--- src/rtl/neuron_pe_accumulator.sv ---
// Accumulates N_TERMS unsigned Q5.3 products plus a bias and emits one Q5.3 pre-activation.
// Define NEURON_PE_ACC_SAT_EN to saturate the result at 8'hFF instead of wrapping modulo 256.
module neuron_pe_accumulator #(
    parameter int N_TERMS = 4,
    parameter int ACC_W   = 16
) (
    input  logic       clk,
    input  logic       rst,
    input  logic [7:0] bias,
    input  logic [7:0] in_data,
    input  logic       in_valid,
    output logic       in_ready,
    input  logic       clear,
    output logic [7:0] out_data,
    output logic       out_valid,
    input  logic       out_ready,
    output logic       busy
);

    localparam int CNT_W = 8;

    typedef enum logic [1:0] {
        IDLE = 2'd0,
        ACC  = 2'd1,
        DONE = 2'd2
    } state_t;

    state_t             r_state;
    state_t             w_state_next;
    logic [ACC_W-1:0]   r_acc;
    logic [ACC_W-1:0]   w_acc_next;
    logic [ACC_W-1:0]   w_sum;
    logic [CNT_W-1:0]   r_cnt;
    logic [CNT_W-1:0]   w_cnt_next;
    logic [7:0]         r_out_data;
    logic [7:0]         w_out_data_next;
    logic [7:0]         w_narrow;
    logic               w_in_xfer;
    logic               w_out_xfer;
    logic               w_last;

    assign in_ready   = (r_state != DONE);
    assign out_valid  = (r_state == DONE);
    assign busy       = (r_state != IDLE);
    assign out_data   = r_out_data;
    assign w_in_xfer  = in_valid && in_ready;
    assign w_out_xfer = out_valid && out_ready;

    // The first term of a group starts from the bias rather than the stale accumulator.
    assign w_sum = ((r_state == IDLE) ? {{(ACC_W-8){1'b0}}, bias} : r_acc)
                 + {{(ACC_W-8){1'b0}}, in_data};

    assign w_last = (r_state == IDLE) ? (N_TERMS == 1)
                                      : (r_cnt == CNT_W'(N_TERMS - 1));

`ifdef NEURON_PE_ACC_SAT_EN
    assign w_narrow = (w_sum > ACC_W'(8'hFF)) ? 8'hFF : w_sum[7:0];
`else
    assign w_narrow = w_sum[7:0];
`endif

    always_comb begin
        w_state_next    = r_state;
        w_acc_next      = r_acc;
        w_cnt_next      = r_cnt;
        w_out_data_next = r_out_data;
        if (clear) begin
            w_state_next = IDLE;
            w_acc_next   = '0;
            w_cnt_next   = '0;
        end else begin
            case (r_state)
                IDLE, ACC: begin
                    if (w_in_xfer) begin
                        w_acc_next = w_sum;
                        w_cnt_next = (r_state == IDLE) ? CNT_W'(1) : r_cnt + CNT_W'(1);
                        if (w_last) begin
                            w_state_next    = DONE;
                            w_out_data_next = w_narrow;
                        end else begin
                            w_state_next = ACC;
                        end
                    end
                end
                DONE: begin
                    if (w_out_xfer) begin
                        w_state_next = IDLE;
                        w_acc_next   = '0;
                        w_cnt_next   = '0;
                    end
                end
                default: begin
                    w_state_next = IDLE;
                    w_acc_next   = '0;
                    w_cnt_next   = '0;
                end
            endcase
        end
    end

    always_ff @(posedge clk) begin
        if (rst) begin
            r_state    <= IDLE;
            r_acc      <= '0;
            r_cnt      <= '0;
            r_out_data <= 8'h00;
        end else begin
            r_state    <= w_state_next;
            r_acc      <= w_acc_next;
            r_cnt      <= w_cnt_next;
            r_out_data <= w_out_data_next;
        end
    end

endmodule

--- config.mk ---
export PLATFORM = ihp-sg13g2
export DESIGN_NAME = neuron_pe_accumulator
export DESIGN_NICKNAME = d
export VERILOG_FILES = /design/src/rtl/neuron_pe_accumulator.sv
export SDC_FILE = /design/constraint.sdc
export NUM_CORES = 1
export LEC_CHECK = 0
export BUFFER_PORTS_ARGS = -buffer_cell sg13g2_buf_4
export CAP_MARGIN = 20
export CORE_MARGIN = 20
export CORE_UTILIZATION = 40
export CTS_BUF_LIST = sg13g2_buf_8
export DETAILED_ROUTE_END_ITERATION = 10
export GPL_ROUTABILITY_DRIVEN = 0
export MAX_ROUTING_LAYER = Metal4
export PLACE_DENSITY = 0.64
export SYNTH_ARGS = -nofsm -noshare
export SYNTH_HDL_FRONTEND = slang
export SYNTH_SLANG_ARGS = --single-unit
--- constraint.sdc ---
create_clock -name clk -period 1.7 [get_ports clk]
set_clock_uncertainty 0.05 [all_clocks]
set_input_delay 0.085 -clock clk [delete_from_list [all_inputs] [get_ports clk]]
set_output_delay 0.085 -clock clk [all_outputs]
set_load 0.005 [all_outputs]
==> Word level (Yosys, flattened, before mapping) <==
Index checks and enable logic that the tools add are counted.
{ "word_totals": {"ff_bits": 34, "output_inout_bits": 11, "word_cells": 34} }
{ "classes": {"addsub": 2, "eq_ne": 6, "n_mux": 13, "n_bitwise": 1, "n_reduce_logical": 8} }
{ "ops": {"columns": ["op", "n"], "rows": [
  ["2-to-1 mux 16 bit", 3],
  ["one-hot mux 16 bit (2 select lines)", 1],
  ["2-to-1 mux 8 bit", 3],
  ["adder 16 x 8 -> 16 bit", 1],
  ["one-hot mux 8 bit (2 select lines)", 1],
  ["adder 8 x 1 -> 8 bit (second input constant)", 1],
  ["equality test 8 x 2 -> 1 bit (second input constant)", 1],
  ["2-to-1 mux 2 bit", 3],
  ["inequality test 2 bit (second input constant)", 2],
  ["one-hot mux 2 bit (2 select lines)", 1],
  ["AND reduction 4 bit", 1],
  ["OR reduction 2 bit", 2],
  ["equality test 2 x 1 -> 1 bit (second input constant)", 1],
  ["equality test 2 bit (second input constant)", 1],
  ["logical AND 1 bit", 2],
  ["logical NOT 2 bit", 1],
  ["inequality test 2 x 1 -> 1 bit (second input constant)", 1],
  ["AND reduction 2 bit", 1],
  ["nonzero test 2 bit", 1],
  ["2-to-1 mux 1 bit", 1],
  ["inverter 1 bit", 1]
]} }

==> Depth between registers and ports, before layout <==
Gate-level depths: netlist of run 1.
{ "logic_depth": {"depth_word": 5, "depth_mapped": 10, "ltp_nobuf": 8} }

==> Worst setup path after synthesis of run 1 <==
Ideal clock, no wire load.
{ "synth_path": {"path_kind": "register -> register", "from": "register r_state[0]", "to": "register r_out_data[7] (netlist: out_data[7])", "setup_ns": 0.133, "arrival_ns": 1.385, "required_ns": 1.517, "path_slack_ns": 0.132, "path_stages_with_launch": 10, "n_path_buf": 1, "cell_sequence": "dfrbpq_1 > nor2_2 > buf_8 > and2_1 > a21oi_1 > a221oi_1 > nor4_1 > nor4_2 > or4_1 > nand4_1"} }
{ "synth_via": {"elab_chain_len": 3, "elab_cells_between_ends": 9, "cone_classes": "1 x add/sub; 2 x eq/ne; 2 x mux; 4 x reduce/logical"} }
{ "synth_lines": {"columns": ["item", "line_no", "source"], "rows": [
  ["start, declared", "28", "state_t r_state;"],
  ["start signal, assigned", "108", "r_state <= w_state_next;"],
  ["logical NOT 2 bit (tied with other cells)", "50, 53, 72", null],
  ["2-to-1 mux 16 bit (tied with other cells)", "50", "assign w_sum = ((r_state == IDLE) ? {{(ACC_W-8){1'b0}}, bias} : r_acc)"],
  ["adder 16 x 8 -> 16 bit / AND reduction 4 bit (equally long branches)", null, null],
  ["end signal, assigned", "111", "r_out_data <= w_out_data_next;"],
  ["end, declared", "35", "logic [7:0] r_out_data;"]
]} }
Parallel ways exist; a longest one is shown, timed or not.
A chain may end at the register's enable or synchronous reset.

==> Worst setup path after layout of run 1 <==
{ "layout_path": {"from": "register r_state[1]", "to": "register r_acc[7]"} }
{ "layout_via": {"elab_chain_len": 5, "elab_cells_between_ends": 14, "cone_classes": "1 x add/sub; 5 x eq/ne; 3 x mux; 5 x reduce/logical"} }
{ "layout_lines": {"columns": ["item", "line_no", "source"], "rows": [
  ["logical NOT 2 bit", "50, 72", null],
  ["2-to-1 mux 16 bit", "50", null],
  ["adder 16 x 8 -> 16 bit", "51", "+ {{(ACC_W-8){1'b0}}, in_data};"],
  ["2-to-1 mux 16 bit", "74", "if (w_in_xfer) begin"],
  ["one-hot mux 16 bit (2 select lines)", "72", "case (r_state)"],
  ["end signal, assigned", "109", "r_acc <= w_acc_next;"],
  ["end, declared", "30", "logic [ACC_W-1:0] r_acc;"]
]} }
Parallel ways exist; a longest one is shown, timed or not. The select of a mux whose other input is x is not followed.

==> results of run 1 <==
-- through the flow --
| stage | hold WS [ns] | area [sq um] | setup slack (ns) | cells |
|---|---|---|---|---|
| after floorplan | 0.165 | 3100 | 0.132 | 215 |
| after global placement | 0.240 | 3580 | 0.0802 | 253 |
| after detailed placement | 0.240 | 3580 | 0.0338 | 253 |
| after CTS | 0.0944 | 3710 | 0.0268 | 260 |
| after global routing | 0.119 | 3770 | -0.0483 | 264 |
| final | 0.102 | 3770 | 0.0665 | 264 |
-- registers in the layout, indices dropped and copies added (netlist names) --
signal,flops
r_acc,8
out_data,8
r_cnt,8
r_state,2
-- logic make-up (layout without fill, tap and decap cells) --
group                  count (synthesis)  after routing  synth area share (%)
other                                  1             26                 0.249
AND/OR/NAND/NOR                       97             97                  28.6
buffers and inverters                 12             61                  3.17
multiplexers                          11             11                  7.41
flip-flops                            26             26                  43.7
AO/OA/AOI/OAI                         27             27                  8.95
XOR/XNOR                              16             16                  7.97
-- synthesized netlist by cell type, types with 2 or more instances --
cell type / number / area share [%]
mux2_2: 9 / 6.2
mux2_1: 2 / 1.2
or2_1: 5 / 1.6
nor2_1: 28 / 7.0
nand3_1: 4 / 1.2
nand2b_1: 3 / 0.93
and2_1: 8 / 2.5
inv_1: 6 / 1.1
nor4_1: 5 / 1.9
nand4_1: 5 / 1.9
a22oi_1: 6 / 2.2
o21ai_1: 10 / 3.1
a21oi_1: 10 / 3.1
nor3_1: 7 / 2.2
dfrbpq_1: 26 / 44
nand2_1: 22 / 5.5
buf_1: 5 / 1.2
nor2b_1: 5 / 1.6
xor2_1: 7 / 3.5
xnor2_1: 9 / 4.5
-- worst reg2reg max path: cells and delay by family, from the launching register on --
kind            cells  stage delay (ns)
simple gates        6             0.80
flops               1             0.18
compound gates      1             0.18
mux                 1             0.16
buf+inv             1             0.14
-- power breakdown --
| part | total, mW | switching (mW) | internal [mW] |
|---|---|---|---|
| logic | 0.170 | 0.0882 | 0.0820 |
| registers | 0.848 | 0.00437 | 0.843 |
| clock network | 0.376 | 0.155 | 0.221 |
-- metal layers --
| metal | wire length [um] | global-route usage, % | vias up |
|---|---|---|---|
| Metal1 | - | - | 791 |
| Metal2 | 2880 | 12.3 | 591 |
| Metal3 | 2280 | 7.82 | 6 |
| Metal4 | 35 | 0 | 0 |
| Metal5 | 0 | - | - |
-- layout make-up --
type	count	area [sq um]
fillers	376	2970
multi-input cells	151	1570
flip-flops and latches	26	1270
repair buffers	48	579
tie cells	26	189
clock buffers	5	118
inverters	6	32.7
clock inverters	2	10.9
-- final timing paths --
path	cells after the start	slack [ns]	to	start
min	3	0.10	r_state[0]$_SDFFE_PP0P_	in_valid
min reg2reg	2	0.25	out_data[0]$_SDFFE_PP0P_	out_data[0]$_SDFFE_PP0P_
max	9	0.07	r_acc[7]$_SDFFE_PP0P_	r_state[1]$_SDFFE_PP0P_
max reg2reg	9	0.07	r_acc[7]$_SDFFE_PP0P_	r_state[1]$_SDFFE_PP0P_
-- timing repair --
action / 4_1_cts / 5_1_grt
setup endpoints to repair: 0 / 6
hold buffers: 0 / 0
resized for setup: 0 / 5
setup buffers: 0 / 4
hold endpoints to repair: 0 / 0
==> impl_results.md, run 1 <==
- Hold Crit Class: input port to register
- Top FF cell, synth: dfrbpq_1
- CP cell instances: nor2_2 > mux2_2 > nand2_1 > a221oi_1 > buf_2 > nor4_2 > nor4_2 > or3_1 > nand4_1
- Worst Setup End Kind: register
- Chip width: ~130 um
- Pwr Density: 370 mW/mm^2
- Die Height: roughly 130 um
- Crit share post-route: between 90% and 100%
- Sequential fraction of the synthesis area: 43.7%
- Clock transition at path regs: 0.03 ns
- Grt ovf: 0
- Tap Count: 0
- Hold Fails Final Rpt: 0
- Input/output buffers: 31
- Number of vias per cell: 5.26
- Slowest stage delay, CP: 0.25 ns
- Pre-antenna DRT Iters: 4
- Antenna violations before repair: 0
- Total power: between 1 and 1.5 mW
- Most frequent cells in the layout: buf_4 (31), nor2_1 (28), dfrbpq_1 (26), tiehi (26), nand2_1 (22)
- Later-pin clock latency in the skew report: ~0.14 ns
- #FFs+latches synth: 26
- Fin Setup TNS: 0 ns
- Critical Path RT: 1.67 ns
- LEAKAGE: around 210 nW
- HPWL after DPL: roughly 4200 um
- Tmin final: 1.63 ns
- Critical Path AT: around 1.6 ns
- Fin nets: 285
- Max-fanout violation count: 0
- H-tree levels: 2
- Run status: complete, no violations
- Most common cell after layout, fill and taps aside: buf_4
- Core area: 0.00674 sq mm
- Total CTS buffers: 5
- Pin count of the biggest net entering global routing: 9
- Delay-heaviest family, CP: simple AND/OR/NAND/NOR gates
- DR WL/cell: approximately 20 um
- VDD IR-drop max: 5300 uV
- Total GRT Usage: 6.82%
- CP most frequent cell: nor4_2
- Post-Syn Area: between 0.002 and 0.003 sq mm
- Syn Area/Cell: around 15 sq um
- Worst Tran Pin Value: 0.329 ns
- YS warnings: 1
- Routed vias: 1388
- Post-Syn Instances: 190
- CTS tree: done
- Worst Path Buf+Inv: 1
- P&R area growth vs syn: 29.4%
- Die area: 0.0157 sq mm
- Final Core Density: 55.9%
- Antenna Cells: 0
- Fmax achieved: 612 MHz
- Root buf cell: buf_8
- Starting Density: 43.2%
- DRT Wirelength: 5190 um
- Slowest cell on crit path: nor4_2
- DR iter-0 viols: 78
- Crit path kind: register to register
- DR DRC count: 0
- # IOs: 32
- # setup viols final: 0
- Routed Antenna Nets: 0
- Slew margin rel.: 86.9%
- Count of different cell masters after synthesis: 28
- Max Slew Vio Count: 0
- Global-route wire length before repair: 8640 um
- Cell Rows: 21
- TritonCTS sink count: 26
- Worst-path maximum fanout: 7
- Vias in the first global route: 1454
- Share of layout cells above drive strength 1: ~20%
- Clock buffer depth: 2
- Max-cap violations: 0
- Crit path launch type: register
(Power assumes the default switching activity.)
==> run 2: changes to the inputs <==
--- a/config.mk
+++ b/config.mk
@@ -8,12 +8,12 @@
 export BUFFER_PORTS_ARGS = -buffer_cell sg13g2_buf_4
 export CAP_MARGIN = 20
 export CORE_MARGIN = 20
-export CORE_UTILIZATION = 40
+export CORE_UTILIZATION = 30
 export CTS_BUF_LIST = sg13g2_buf_8
 export DETAILED_ROUTE_END_ITERATION = 10
 export GPL_ROUTABILITY_DRIVEN = 0
 export MAX_ROUTING_LAYER = Metal4
-export PLACE_DENSITY = 0.64
+export PLACE_DENSITY = 0.51
 export SYNTH_ARGS = -nofsm -noshare
 export SYNTH_HDL_FRONTEND = slang
 export SYNTH_SLANG_ARGS = --single-unit
==> impl_results.md, run 2 (same netlist as run 1, synthesis figures left out) <==
- Crit path kind: register to register
- Starting Density: between 30% and 40%
- Worst Tran Pin Value: 0.369 ns
- Total GRT Usage: ~5.9%
- Max Slew Vio Count: 0
- Worst-path maximum fanout: 7
- Tap Count: 0
- DR iter-0 viols: 43
- P&R area growth vs syn: 30.1%
- Input/output buffers: 31
- Crit path from: r_state[0]$_SDFFE_PP0P_
- Pwr Density: about 370 mW/mm^2
- Fillers: 614
- # IOs: 32
- Crit path launch type: register
- Fin Setup TNS: 0 ns
- CTS tree: done
- Fin nets: between 200 and 300
- Flop-to-flop setup slack: 0.07 ns
- Setup crit end: r_acc[5]$_SDFFE_PP0P_
- TritonCTS sink count: 26
- LEAKAGE: 357 nW
- DP Worst Slack: 0.0780 ns
- Multi-input gate area: 0.00157 sq mm
- Part of the power in registers: around 61%
- Switching share of power: 17.6%
- Slew margin rel.: 85.3%
- Antenna violations before repair: 0
- RR Startpoint: r_state[0]$_SDFFE_PP0P_
- Placed Cells: 253
- Worst Setup End Kind: register
- Clock power frac: 26.7%
- Max-cap violations: 0
- HPWL after DPL: 4460 um
- Share of layout cells above drive strength 1: between 20% and 30%
- Root buf cell: buf_8
- Max-fanout violation count: 0
- Grt ovf: 0
- Chip width: between 100 and 150 um
- Routed vias: 1420
- Tmin final: 1.63 ns
- DRT Wirelength: 5520 um
- Antenna Cells: 0
- Hold Crit Class: input port to register
- Run status: complete, no violations
- Post-route worst setup slack: 0.0731 ns
- Hold Fails Final Rpt: 0
- Pre-antenna DRT Iters: 4
- Global-route wire length before repair: 9160 um
- DR WL/cell: about 21 um
- Clock transition at path regs: 0.03 ns
- Core area: 0.00930 sq mm
- Die Height: between 100 and 150 um
- Routed Antenna Nets: 0
- Most frequent cells in the layout: buf_4 (31), nor2_1 (28), dfrbpq_1 (26), tiehi (26), nand2_1 (22)
- P_int: 1.15 mW
- Total CTS buffers: 5
- Combinational share of power: roughly 13%
- Later-pin clock latency in the skew report: 0.14 ns
- Total power: roughly 1.4 mW
- Crit Reg-Reg Endpoint: r_acc[5]$_SDFFE_PP0P_
- Most common cell after layout, fill and taps aside: buf_4
- Number of vias per cell: approximately 5.4
- Fmax achieved: 615 MHz
- # setup viols final: 0
- Switching pwr: 0.245 mW
- H-tree levels: 2
- Clock buffer depth: 2
- DR DRC count: 0
- Critical Path RT: 1.66 ns
- Critical Path AT: 1.59 ns
- Final std cells w/o fill: 264
- Pin count of the biggest net entering global routing: 9
- VDD IR-drop max: roughly 3800 uV
- Storage cell area: 0.00127 sq mm
- Vias in the first global route: 1565
- Cell Rows: 25
- Die area: between 0.015 and 0.02 sq mm
- R2R cell count: 10
- Crit share post-route: 95.7%
[run 2: cell count changes in the layout (fill, tap and decap cells not counted)]
cell | before | now
buf_8 | 5 | 6
buf_2 | 3 | 2
a21oi_2 | 1 | 2
a21oi_1 | 9 | 8
[run 2: final cells by class]
| type | count | share of cell area, % |
|---|---|---|
| tie | 26 | 4.98 |
| sequential | 26 | 33.6 |
| inverter | 6 | 0.861 |
| multi-input combinational | 151 | 41.5 |
| clock inverter | 2 | 0.287 |
| timing repair buffer | 48 | 15.6 |
| clock buffer | 5 | 3.11 |
[run 2: worst min-delay path by stage]
stage	start	cells after the start	to	slack, ns
3_3_place_gp	r_acc[6]$_SDFFE_PP0P_	2	r_acc[6]$_SDFFE_PP0P_	0.24
5_1_grt	in_valid	3	r_state[0]$_SDFFE_PP0P_	0.11
6_report	in_valid	3	r_state[0]$_SDFFE_PP0P_	0.10
4_1_cts	in_valid	3	r_state[0]$_SDFFE_PP0P_	0.10
3_5_place_dp	out_data[5]$_SDFFE_PP0P_	2	out_data[5]$_SDFFE_PP0P_	0.24
2_1_floorplan	in_valid	2	r_state[0]$_SDFFE_PP0P_	0.17
[run 2: what timing repair did]
action / 4_1_cts / 5_1_grt
gates resized for setup: 0 / 5
setup buffers: 0 / 4
hold buffers: 0 / 0
setup endpoints to repair: 0 / 5
[run 2: per-layer routing]
metal / track usage [%] / vias up / routed length, um
Metal5: - / - / 0
Metal4: 0 / 0 / 1
Metal3: 7.20 / 2 / 2640
Metal2: 9.98 / 629 / 2870
Metal1: - / 789 / -
[run 2: stage by stage]
stage	hold slack (ns)	util (%)	instance area [sq um]
final	0.104	40.8	3790
after global routing	0.110	40.8	3790
after CTS	0.101	40.1	3730
after detailed placement	0.243	38.7	3600
after global placement	0.239	38.7	3600
after floorplan	0.165	-	3100
[run 2: power groups by stage]
stage          Sequential, mW  Clock [mW]  Combinational (mW)
6_report                0.848       0.373               0.175
5_1_grt                 0.848       0.404               0.195
4_1_cts                 0.847       0.385               0.166
3_5_place_dp            0.856           0               0.166
3_3_place_gp            0.856           0               0.167
2_1_floorplan           0.855           0               0.109
[run 2: worst max-delay path, stage by stage, from the launching register on]
cell	delay, ns
dfrbpq_1	0.18
nor2_2	0.10
buf_8	0.11
mux2_2	0.12
nand2_1	0.06
a221oi_1	0.28
buf_2	0.16
o21ai_1	0.08
a21oi_2	0.10
mux2_1	0.18
a21oi_1	0.07
